**config.mk**
```make
export PLATFORM = ihp-sg13g2
export DESIGN_NAME = brush_painter
export DESIGN_NICKNAME = d
export VERILOG_FILES = /design/src/rtl/paint_pkg.sv /design/src/rtl/brush_bounds.sv /design/src/rtl/brush_painter.sv
export SDC_FILE = /design/constraint.sdc
export NUM_CORES = 1
export LEC_CHECK = 0
export BUFFER_PORTS_ARGS = -buffer_cell sg13g2_buf_4
export CORE_AREA = 18 18 158 161
export CTS_BUF_LIST = sg13g2_buf_2
export CTS_CLUSTER_DIAMETER = 50
export DETAILED_ROUTE_END_ITERATION = 10
export DIE_AREA = 0 0 176 179
export PLACE_DENSITY_LB_ADDON = 0.3
export SLEW_MARGIN = 10
export SYNTH_ARGS = -nofsm -noshare
export SYNTH_HDL_FRONTEND = slang
export SYNTH_SLANG_ARGS = --single-unit
```
**constraint.sdc**
```tcl
create_clock -name clk -period 5.89 [get_ports clk]
set_clock_uncertainty 0.1 [all_clocks]
set_input_delay 1.178 -clock clk [delete_from_list [all_inputs] [get_ports clk]]
set_output_delay 1.178 -clock clk [all_outputs]
set_load 0.03 [all_outputs]
```
**src/rtl/paint_pkg.sv**
```systemverilog
// paint_pkg: shared canvas constants, colour codes, brush FSM states and command record
package paint_pkg;
  localparam int MAX_COORDINATE = 128;
  localparam int RADIUS_W = 2;
  localparam logic [2:0] COL_ERASE = 3'd0;
  localparam logic [2:0] COL_RED = 3'd1;
  localparam logic [2:0] COL_GREEN = 3'd2;
  localparam logic [2:0] COL_BLUE = 3'd3;
  localparam logic [2:0] COL_WHITE = 3'd7;
  typedef enum logic [1:0] {IDLE, LOAD, SWEEP} brush_state_t;
  typedef struct packed {
    logic [7:0] x;
    logic [7:0] y;
    logic [2:0] color;
    logic [RADIUS_W-1:0] radius;
  } cmd_t;
endpackage

```
**src/rtl/brush_bounds.sv**
```systemverilog
// brush_bounds: clips a brush footprint (centre +/- radius) to the canvas in 9-bit signed arithmetic
module brush_bounds
  import paint_pkg::*;
(
  input  logic [7:0]          cx_i,
  input  logic [7:0]          cy_i,
  input  logic [RADIUS_W-1:0] r_i,
  output logic [7:0]          x0_o,
  output logic [7:0]          x1_o,
  output logic [7:0]          y0_o,
  output logic [7:0]          y1_o
);
  function automatic logic [7:0] clip_lo(input logic [7:0] c, input logic [RADIUS_W-1:0] r);
    logic signed [8:0] v;
    v = $signed({1'b0, c}) - $signed(9'(r));
    return v < 0 ? 8'd0 : v[7:0];
  endfunction
  function automatic logic [7:0] clip_hi(input logic [7:0] c, input logic [RADIUS_W-1:0] r);
    logic signed [8:0] v;
    v = $signed({1'b0, c}) + $signed(9'(r));
    return v > $signed(9'(MAX_COORDINATE - 1)) ? 8'(MAX_COORDINATE - 1) : v[7:0];
  endfunction
  assign x0_o = clip_lo(cx_i, r_i);
  assign x1_o = clip_hi(cx_i, r_i);
  assign y0_o = clip_lo(cy_i, r_i);
  assign y1_o = clip_hi(cy_i, r_i);
endmodule

```
**src/rtl/brush_painter.sv**
```systemverilog
// brush_painter: expands paint commands into raster pixel writes; BRUSH_ROUND_EN gives a round footprint
module brush_painter
  import paint_pkg::*;
(
  input  logic                clk,
  input  logic                reset,
  input  logic                cmdValid,
  input  logic [7:0]          cmdX,
  input  logic [7:0]          cmdY,
  input  logic [2:0]          cmdColor,
  input  logic [RADIUS_W-1:0] cmdRadius,
  input  logic                wrReady,
  output logic                brush,
  output logic [7:0]          wx,
  output logic [7:0]          wy,
  output logic [2:0]          newColor,
  output logic                busy
);
  brush_state_t state_q, state_d;
  cmd_t cur_q, cur_d, pend_q, pend_d, cmd_in;
  logic pend_v_q, pend_v_d;
  logic [7:0] wx_q, wx_d, wy_q, wy_d, x0_q, x0_d, x1_q, x1_d, y1_q, y1_d;
  logic [7:0] bx0, bx1, by0, by1;
  logic cmd_ok, skip, adv, last, row_end;
  assign cmd_in = {cmdX, cmdY, cmdColor, cmdRadius};
  assign cmd_ok = cmdValid & ({1'b0, cmdX} < 9'(MAX_COORDINATE)) & ({1'b0, cmdY} < 9'(MAX_COORDINATE));
  brush_bounds u_bounds (
    .cx_i(cur_q.x), .cy_i(cur_q.y), .r_i(cur_q.radius),
    .x0_o(bx0), .x1_o(bx1), .y0_o(by0), .y1_o(by1)
  );
`ifdef BRUSH_ROUND_EN
  logic signed [17:0] dx, dy, rr;
  assign dx = $signed(18'(wx_q)) - $signed(18'(cur_q.x));
  assign dy = $signed(18'(wy_q)) - $signed(18'(cur_q.y));
  assign rr = $signed(18'(cur_q.radius)) * $signed(18'(cur_q.radius)) + $signed(18'(cur_q.radius));
  assign skip = (state_q == SWEEP) & (dx * dx + dy * dy > rr);
`else
  assign skip = 1'b0;
`endif
  assign brush = (state_q == SWEEP) & ~skip;
  assign adv = (brush & wrReady) | skip;
  assign row_end = wx_q == x1_q;
  assign last = row_end & (wy_q == y1_q);
  assign wx = wx_q;
  assign wy = wy_q;
  assign newColor = cur_q.color;
  assign busy = (state_q != IDLE) | pend_v_q;
  // next state: latch commands, load clipped bounds, step the raster scan
  always_comb begin
    state_d = state_q;
    cur_d = cur_q;
    pend_d = cmd_ok ? cmd_in : pend_q;
    pend_v_d = pend_v_q | cmd_ok;
    wx_d = wx_q;
    wy_d = wy_q;
    x0_d = x0_q;
    x1_d = x1_q;
    y1_d = y1_q;
    case (state_q)
      IDLE: begin
        pend_v_d = 1'b0;
        state_d = cmd_ok ? LOAD : IDLE;
        cur_d = cmd_ok ? cmd_in : cur_q;
      end
      LOAD: begin
        wx_d = bx0;
        wy_d = by0;
        x0_d = bx0;
        x1_d = bx1;
        y1_d = by1;
        state_d = SWEEP;
      end
      SWEEP: begin
        if (adv && last) begin
          state_d = pend_v_d ? LOAD : IDLE;
          cur_d = pend_v_d ? pend_d : cur_q;
          pend_v_d = 1'b0;
        end else if (adv) begin
          wx_d = row_end ? x0_q : wx_q + 8'd1;
          wy_d = row_end ? wy_q + 8'd1 : wy_q;
        end
      end
      default: state_d = IDLE;
    endcase
  end
  // state and datapath registers; reset abandons any sweep and pending command
  always_ff @(posedge clk or posedge reset) begin
    if (reset) begin
      state_q <= IDLE;
      cur_q <= '0;
      pend_q <= '0;
      pend_v_q <= 1'b0;
      wx_q <= '0;
      wy_q <= '0;
      x0_q <= '0;
      x1_q <= '0;
      y1_q <= '0;
    end else begin
      state_q <= state_d;
      cur_q <= cur_d;
      pend_q <= pend_d;
      pend_v_q <= pend_v_d;
      wx_q <= wx_d;
      wy_q <= wy_d;
      x0_q <= x0_d;
      x1_q <= x1_d;
      y1_q <= y1_d;
    end
  end
endmodule

```
==> results by group, run 1 <==
Floorplan
  – Initial core utilization: 44.2%
  – DIE AREA: 31500 um2
  – Core Region: 19500 um2
  – Row count: 37
  – DIE HEIGHT: 179 um
  – Tapcells: 0
  – Die width: 176 um
  – Io pins: 46

Critical path
  – Crit. End Element: output pin
  – Arr. time, crit path: 1.07 ns
  – WP buf/inv: 2
  – CP top delay family: flip-flops
  – CP max-delay cell: dfrbpq_1
  – Worst Path Max Fanout: 8
  – Critical Path RT: 4.61 ns
  – Critical path, cell by cell: nand2b_1, inv_1, buf_4
  – CP max stage delay: roughly 0.30 ns
  – Critical path type: reg -> out
  – Crit path launch type: flop

Layout
  – P&R area growth vs syn: 8.86%
  – ANT cells: 0
  – Final Core Density: around half
  – Final #Nets: 622
  – Share of cells above drive strength 1: 10.7%
  – Fin area: between 9000 and 10000 um2

Clocking
  – Clock root buffer: buf_2
  – Hold buffer count at cts: 0
  – CTS sink cnt: slightly above 80
  – CTS buffer count: 17
  – CTS tree: done
  – Clk buf depth: 2
  – Worst-path clk slew: around 0.09 ns
  – Setup Buffers After CTS: 0
  – Post_cts resized: 0
  – H-tree Lvls: 4
  – Clock Latency Late Sink: between 0.3 and 0.4 ns

Power and ir drop
  – VDD IR max: 1.76 mV
  – Static leakage: 679 nW
  – PD cells: 225 nW/um2
  – Overall power: 2.12 mW

GRT
  – Metal3 Use GR: 11.2%
  – Antenna violations before repair: 0
  – Vias in the first global route: 4022
  – Grt Metal2 use: 17.8%
  – GRT Resource Usage Total: under 10%
  – First-pass GRT wire length: 25500 um
  – Metal4 Usage GRT: 0%
  – Grt total ovfl: 0
  – GRT busiest layer: Metal2
  – Largest net degree at the start of global routing: 17

STA
  – Final hold vios: 0
  – Max-fanout violation count: 1
  – Fin crit period: 2.35 ns
  – RSZ-0062 raised after global routing: no
  – Final setup viols: 0
  – Slew HR: 84.8%
  – Tcrit/Tclk final: 39.8%
  – Pins Over Slew Limit: 0
  – Final hold slack: around 0.19 ns
  – Slew @ Worst Pin: 0.381 ns
  – Setup TNS: 0 ns
  – Fmax: 426 MHz

Synth
  – FF+latch count, synth: 83
  – Post-synthesis sequential area ratio: 47.1%
  – Synth area leader: dfrbpq_1
  – Most frequent cells after synthesis: dfrbpq_1, o21ai_1, inv_1
  – Most frequent cell after synthesis: dfrbpq_1
  – Syn. warnings: 1
  – Avg Cell Area, Syn: 16.1 um2
  – Mapped Nets: 560
  – Ys flop type: dfrbpq_1
  – Top cells by area, synth: dfrbpq_1, mux2_1, o21ai_1, a22oi_1, buf_1
  – Synth Instances: 535
  – Netlist cell types: 31
  – Top cell type's share of synthesized area: 47.1%
  – Post-Syn Area: 8640 um2

Min path
  – HP Class: reg -> reg

Place
  – DP Area: 9180 um2
  – DP Wirelength: 12100 um
  – Number of I/O port buffers: 45
  – Final GP Congestion: 0.477

Drt
  – Routed WL per cell: 25.7 um
  – 1st-iter DRT viols: 252
  – Post-Route WL: 15600 um
  – DRC errors left: 0
  – Vias per cell: about 6.5
  – ANT nets after route: 0
  – DR vias: 3945
  – DRT Pass-1 Iters: 4

Status
  – Failing checks: fanout limit
  – Status: finished, violations left

Job
  – Max-Cap Viols: 0
## logic make-up after synthesis
family	synth area share, %
multiplexers	6.93
buffers and inverters	7.94
flip-flops	47.1
AND/OR/NAND/NOR	17.9
AO/OA/AOI/OAI	15.2
XOR/XNOR	4.87
## worst register-to-register path: stages, from the launching register on
cell and delay, ns:
dfrbpq_1 0.25, xor2_1 0.14, nor4_2 0.32, nand4_1 0.25
or2_1 0.23, a21o_1 0.21, buf_1 0.13, buf_1 0.17
a21o_1 0.14
## final timing paths
kind                                        start                 endpoint  slack (ns)  depth (start not counted)
max                        state_q[1]$_DFFE_PP0P_                    brush        3.54                          3
max in group asynchronous                   reset  newColor[1]$_DFFE_PP0P_        3.94                          5
max reg2reg                     wx[6]$_DFFE_PP0P_    cur_q[20]$_DFFE_PP0P_        3.85                          8
min reg2reg                   x0_q[6]$_DFFE_PP0P_      x0_q[6]$_DFFE_PP0P_        0.19                          2
min in group asynchronous                   reset     cur_q[7]$_DFFE_PP0P_        1.18                          3
min                           x0_q[6]$_DFFE_PP0P_      x0_q[6]$_DFFE_PP0P_        0.19                          2
## metrics by stage
| step | std cells | worst slack [ns] |
|---|---|---|
| detailed placement | 578 | 3.34 |
| CTS | 608 | 3.54 |
| global placement | 578 | 3.42 |
| floorplan | 535 | 2.97 |
| global route | 608 | 3.40 |
| finish | 608 | 3.54 |
## layout by cell type (no fill, tap or decap)
| master | synthesis | layout |
|---|---|---|
| buf_2 | 2 | 17 |
| dfrbpq_1 | 83 | 83 |
| mux2_1 | 33 | 33 |
| xnor2_1 | 14 | 14 |
| buf_4 | 4 | 45 |
| and2_1 | 7 | 7 |
| or3_1 | 2 | 2 |
| nand4_1 | 6 | 6 |
| and3_2 | 1 | 1 |
| xor2_1 | 15 | 15 |
| inv_1 | 44 | 57 |
| a22oi_1 | 38 | 38 |
| or2_1 | 6 | 6 |
| and3_1 | 4 | 4 |
| nor2_1 | 27 | 27 |
| nand2_1 | 27 | 27 |
| o21ai_1 | 46 | 46 |
| or4_1 | 1 | 1 |
| nand3b_1 | 1 | 1 |
| and4_1 | 2 | 2 |
| nor2b_1 | 10 | 10 |
| nand3_1 | 14 | 14 |
| nor3_1 | 18 | 18 |
| nor4_1 | 13 | 13 |
| nand2b_1 | 29 | 29 |
| a21oi_1 | 23 | 23 |
| a21o_1 | 15 | 15 |
| a221oi_1 | 6 | 6 |
| nor4_2 | 2 | 2 |
| buf_1 | 38 | 46 |
## report_power, final
group | internal (mW) | switching (mW)
Sequential | 1.02 | 0.134
Combinational | 0.345 | 0.425
Clock | 0.0630 | 0.129
## state kept, by name, indices dropped and copies added (netlist names)
register / cells
state_q: 2
pend_v_q: 1
x1_q: 7
y1_q: 7
wy: 8
x0_q: 8
cur_q: 18
newColor: 3
pend_q: 21
wx: 8
## final cells by class
type                    instances  area, um2
clock inverters                13       70.8
repair buffers                 91        987
inverters                      44        240
multi-input cells             360       3890
clock buffers                  17        154
flip-flops and latches         83       4070
fillers                      1146      10100
## layer usage
layer | share of wire (%) | vias to the layer above | wire length [um]
Metal3 | 46 | 76 | 7190
Metal2 | 51 | 1826 | 8040
Metal1 | - | 2040 | -
Metal5 | 0.18 | - | 28
Metal4 | 2.4 | 3 | 368
Power figures use the tool's default switching activity.
==> run 2, diff against run 1 <==
- clock period: 5.89 -> 2.32 ns (I/O delays scaled with it)
==> results by group, run 2 (synthesized netlist as in run 1, its figures left out) <==
Drt
  – Post-Route WL: 15400 um
  – DR vias: 3881
  – DRC errors left: 0
  – Vias per cell: 6.34
  – DRT Pass-1 Iters: 4
  – 1st-iter DRT viols: 296
  – ANT nets after route: 0
  – Routed WL per cell: 25.1 um

Floorplan
  – Die width: 176 um
  – DIE AREA: around 32000 um2
  – Io pins: 46
  – Row count: 37
  – Core Region: 19500 um2
  – DIE HEIGHT: 179 um
  – Tapcells: 0
  – Initial core utilization: 44.2%

Layout
  – Share of cells above drive strength 1: between 10% and 20%
  – Fin area: about 9400 um2
  – Largest register FFs: 21
  – ANT cells: 0
  – Final #Nets: roughly 630
  – Biggest regs: pend_q: 21 flops, cur_q: 18 flops
  – Register Area: 4070 um2
  – Area of the multi-input gates: 3890 um2
  – Commonest non-fill, non-tap cells in the layout: dfrbpq_1, inv_1, buf_1
  – P&R area growth vs syn: 9.22%
  – Commonest non-fill, non-tap cell in the layout: dfrbpq_1
  – Fillers: 1165
  – Most flops, register: pend_q

Status
  – Failing checks: fanout limit
  – Status: finished, violations left

Clocking
  – Worst-path clk slew: ~0.070 ns
  – Setup Buffers After CTS: 0
  – Clk buf depth: 2
  – H-tree Lvls: 4
  – CTS tree: done
  – Clock Latency Late Sink: 0.34 ns
  – Clock root buffer: buf_2
  – CTS sink cnt: 83
  – Hold buffer count at cts: 0
  – Post_cts resized: 0
  – CTS buffer count: 17

STA
  – Max-fanout violation count: 1
  – Fmax: 522 MHz
  – Fin crit period: 1.91 ns
  – Setup TNS: 0 ns
  – Final setup viols: 0
  – Slew HR: 85.1%
  – Pins Over Slew Limit: 0
  – Slew @ Worst Pin: 0.373 ns
  – Tcrit/Tclk final: 82.5%
  – RSZ-0062 raised after global routing: no
  – Final hold vios: 0

Critical path
  – R2r startpoint: wy[1]$_DFFE_PP0P_
  – Critical path type: reg -> out
  – Crit. End Element: output pin
  – R2R depth: 8
  – Worst Setup SP: state_q[1]$_DFFE_PP0P_
  – Worst reg2reg setup slack: 0.49 ns
  – Worst Path Max Fanout: 8
  – Crit path launch type: flop
  – Crit path capture: brush
  – Capturing point of the worst reg2reg path: cur_q[14]$_DFFE_PP0P_
  – Critical Path RT: 1.76 ns
  – Arr. time, crit path: 1.35 ns

Power and ir drop
  – Internal power: 3.63 mW
  – PD cells: 568 nW/um2
  – Net Sw Frac: 32.2%
  – Reg power frac: 54.1%
  – Sw Pwr: roughly 1.7 mW
  – Gate power share: 36.8%
  – Clock network power share: a little under a tenth
  – Static leakage: ~670 nW
  – VDD IR max: approximately 8.4 mV

GRT
  – GRT Resource Usage Total: 6.84%
  – Grt Metal2 use: 16.9%
  – Metal3 Use GR: 11.2%
  – GRT busiest layer: Metal2
  – First-pass GRT wire length: 24600 um
  – Antenna violations before repair: 0
  – Metal4 Usage GRT: 0%
  – Grt total ovfl: 0
  – Vias in the first global route: 3985
  – Largest net degree at the start of global routing: 17

Place
  – Final GP Congestion: between 0.4 and 0.5
  – DP Area: 9210 um2
  – Number of I/O port buffers: 45
  – DP Wirelength: 12000 um

Min path
  – HP Class: reg -> reg

Job
  – Max-Cap Viols: 0
## run 2: changes by cell type in the layout (fill, tap and decap cells not counted), sizes merged
cell  before  now
buf      108  112
## run 2: per-layer routing
layer	wire length, um	share of wire (%)
Metal2	7700	50
Metal4	455	3.0
Metal3	7200	47
Metal5	0	0
## run 2: critical path, stage by stage, from the launching register on
cell and delay, ns:
dfrbpq_1 0.29, nand2b_1 0.19, inv_1 0.17, buf_1 0.20
buf_4 0.16
## run 2: power by group through the flow
stage          Sequential [mW]  Clock (mW)  Combinational, mW
2_1_floorplan             2.90           0               1.48
3_3_place_gp              2.93           0               1.94
3_5_place_dp              2.95           0               1.97
4_1_cts                   2.91       0.506               1.98
5_1_grt                   2.95       0.560               2.19
6_report                  2.90       0.487               1.97
## run 2: layout make-up
cell class / count / area share [%]
Clock buffer: 17 / 1.63
Clock inverter: 13 / 0.750
Inverter: 44 / 2.54
Multi-Input combinational cell: 360 / 41.2
Sequential cell: 83 / 43.1
Timing Repair Buffer: 95 / 10.8
## run 2: per-stage QoR
| step | total power, mW | instances | hold slack, ns | setup slack, ns | util, % |
|---|---|---|---|---|---|
| 2_1_floorplan | 4.38 | 535 | 0.156 | 0.110 | - |
| 3_5_place_dp | 4.91 | 582 | 0.167 | 0.511 | 47.1 |
| 4_1_cts | 5.39 | 612 | 0.187 | 0.357 | 48.3 |
| 3_3_place_gp | 4.87 | 582 | 0.166 | 0.551 | 47.1 |
| 5_1_grt | 5.71 | 612 | 0.164 | 0.191 | 48.3 |
| 6_report | 5.36 | 612 | 0.188 | 0.405 | 48.3 |
## run 2: worst min-delay path by stage
stage / startpoint / end / slack (ns) / cells past startpoint
after floorplan: pend_q[12]$_DFF_PP0_ / pend_q[12]$_DFF_PP0_ / 0.16 / 1
after global placement: pend_q[12]$_DFF_PP0_ / pend_q[12]$_DFF_PP0_ / 0.17 / 1
after detailed placement: pend_q[12]$_DFF_PP0_ / pend_q[12]$_DFF_PP0_ / 0.17 / 1
after CTS: pend_q[12]$_DFF_PP0_ / pend_q[12]$_DFF_PP0_ / 0.19 / 1
after global routing: cmdY[4] / pend_q[9]$_DFF_PP0_ / 0.16 / 2
final: pend_q[12]$_DFF_PP0_ / pend_q[12]$_DFF_PP0_ / 0.19 / 1
==> run 3, diff against run 2 <==
- clock period: 2.32 -> 2 ns (I/O delays scaled with it)
==> results by group, run 3 (synthesized netlist as in run 1, its figures left out) <==
Clocking
  – H-tree Lvls: 4
  – CTS sink cnt: between 80 and 90
  – Hold buffer count at cts: 0
  – Worst-path clk slew: approximately 0.08 ns
  – CTS buffer count: 17
  – Clk buf depth: 2
  – Clock root buffer: buf_2
  – Post_cts resized: 0
  – Setup Buffers After CTS: 0
  – CTS tree: done
  – Clock Latency Late Sink: between 0.3 and 0.4 ns

STA
  – Setup WS post-layout: 0.219 ns
  – Final setup viols: 0
  – Max-fanout violation count: 1
  – Slew @ Worst Pin: approximately 0.45 ns
  – Tcrit/Tclk final: 89.0%
  – Slew HR: 82.2%
  – Fin crit period: 1.78 ns
  – Fmax: 562 MHz
  – RSZ-0062 raised after global routing: no
  – Pins Over Slew Limit: 0
  – Final hold slack: 0.156 ns
  – Setup TNS: 0 ns
  – Final hold vios: 0

Power and ir drop
  – Sw Pwr: 2.03 mW
  – Net Sw Frac: 32.4%
  – PD cells: 659 nW/um2
  – Internal power: 4.24 mW
  – Clock network power share: under 10%
  – VDD IR max: roughly 10 mV
  – Gate power share: a little under two fifths
  – Overall power: approximately 6.3 mW
  – Static leakage: 667 nW
  – Reg power frac: between 50% and 60%

Critical path
  – Critical path type: reg -> out
  – Crit path launch type: flop
  – Worst reg2reg setup slack: 0.30 ns
  – Arr. time, crit path: 1.28 ns
  – Worst Path Max Fanout: 8
  – Critical Path RT: 1.50 ns
  – Crit. End Element: output pin

Layout
  – Biggest regs: pend_q: 21 flops, cur_q: 18 flops
  – ANT cells: 0
  – Commonest non-fill, non-tap cell in the layout: dfrbpq_1
  – Area of the multi-input gates: 3900 um2
  – Final #Nets: 635
  – Final Core Density: 48.7%
  – Share of cells above drive strength 1: 11.4%
  – Most flops, register: pend_q
  – Register Area: 4070 um2
  – Largest register FFs: 21
  – Fillers: 1179
  – Fin area: 9520 um2
  – Commonest non-fill, non-tap cells in the layout: dfrbpq_1, inv_1, buf_1
  – P&R area growth vs syn: 10.2%
  – Cell Count, Final, Fillers Out: ~620

GRT
  – Vias in the first global route: 4022
  – Largest net degree at the start of global routing: 17
  – First-pass GRT wire length: 25500 um
  – Grt total ovfl: 0
  – GRT Resource Usage Total: 7.09%
  – Antenna violations before repair: 0

Floorplan
  – DIE AREA: 31500 um2
  – Io pins: 46
  – Core Region: 19500 um2
  – Row count: 37
  – Initial core utilization: between 40 and 50%
  – Tapcells: 0
  – Die width: 176 um
  – DIE HEIGHT: around 180 um

Place
  – DP Wirelength: 12300 um
  – Pre-CTS setup slack: 0.220 ns
  – Placed Cells: around 590
  – Number of I/O port buffers: 45
  – DP Area: 9280 um2
  – Final GP Congestion: 0.478

Drt
  – ANT nets after route: 0
  – DRC errors left: 0
  – Post-Route WL: 15900 um
  – DR vias: a little under 4k
  – DRT Pass-1 Iters: 4
  – Routed WL per cell: 25.6 um
  – Vias per cell: between 6 and 7
  – 1st-iter DRT viols: 250

Status
  – Status: finished, violations left
  – Failing checks: fanout limit

Min path
  – HP Class: in -> reg

Job
  – Max-Cap Viols: 0
-- run 3: area by class of cell --
| type | instances | share of cell area [%] |
|---|---|---|
| Clock buffer | 17 | 1.62 |
| Clock inverter | 13 | 0.743 |
| Inverter | 44 | 2.54 |
| Multi-Input combinational cell | 360 | 40.9 |
| Sequential cell | 83 | 42.7 |
| Timing Repair Buffer | 104 | 11.4 |
-- run 3: path summary, 6_finish.rpt --
path                                             start                     end  depth (start not counted)
worst min register to register    pend_q[12]$_DFF_PP0_    pend_q[12]$_DFF_PP0_                          1
max in group asynchronous                        reset  state_q[0]$_DFFE_PP0P_                          4
min in group asynchronous                        reset   cur_q[10]$_DFFE_PP0P_                          3
worst min-delay path                           cmdY[4]     pend_q[9]$_DFF_PP0_                          2
worst max-delay path            state_q[1]$_DFFE_PP0P_                   brush                          5
worst max register to register       wx[5]$_DFFE_PP0P_   cur_q[16]$_DFFE_PP0P_                          8
-- run 3: power by group through the flow --
stage | registers [mW] | logic [mW] | clock network, mW
global route | 3.41 | 2.62 | 0.656
floorplan | 3.36 | 1.72 | 0
detailed placement | 3.40 | 2.33 | 0
global placement | 3.38 | 2.30 | 0
finish | 3.35 | 2.35 | 0.561
CTS | 3.36 | 2.35 | 0.579
-- run 3: per-layer routing --
| layer | wire (um) | GRT usage [%] | share of wire (%) | vias up |
|---|---|---|---|---|
| Metal5 | 23 | 0 | 0.14 | - |
| Metal4 | 379 | 0 | 2.4 | 3 |
| Metal3 | 7160 | 11.0 | 45 | 90 |
| Metal2 | 8320 | 18.2 | 52 | 1805 |
| Metal1 | - | - | - | 2066 |
-- run 3: critical path: stages, from the launching register on --
cell      delay [ns]
dfrbpq_1        0.29
nand2b_1        0.10
inv_1           0.05
buf_1           0.16
buf_1           0.19
buf_4           0.16
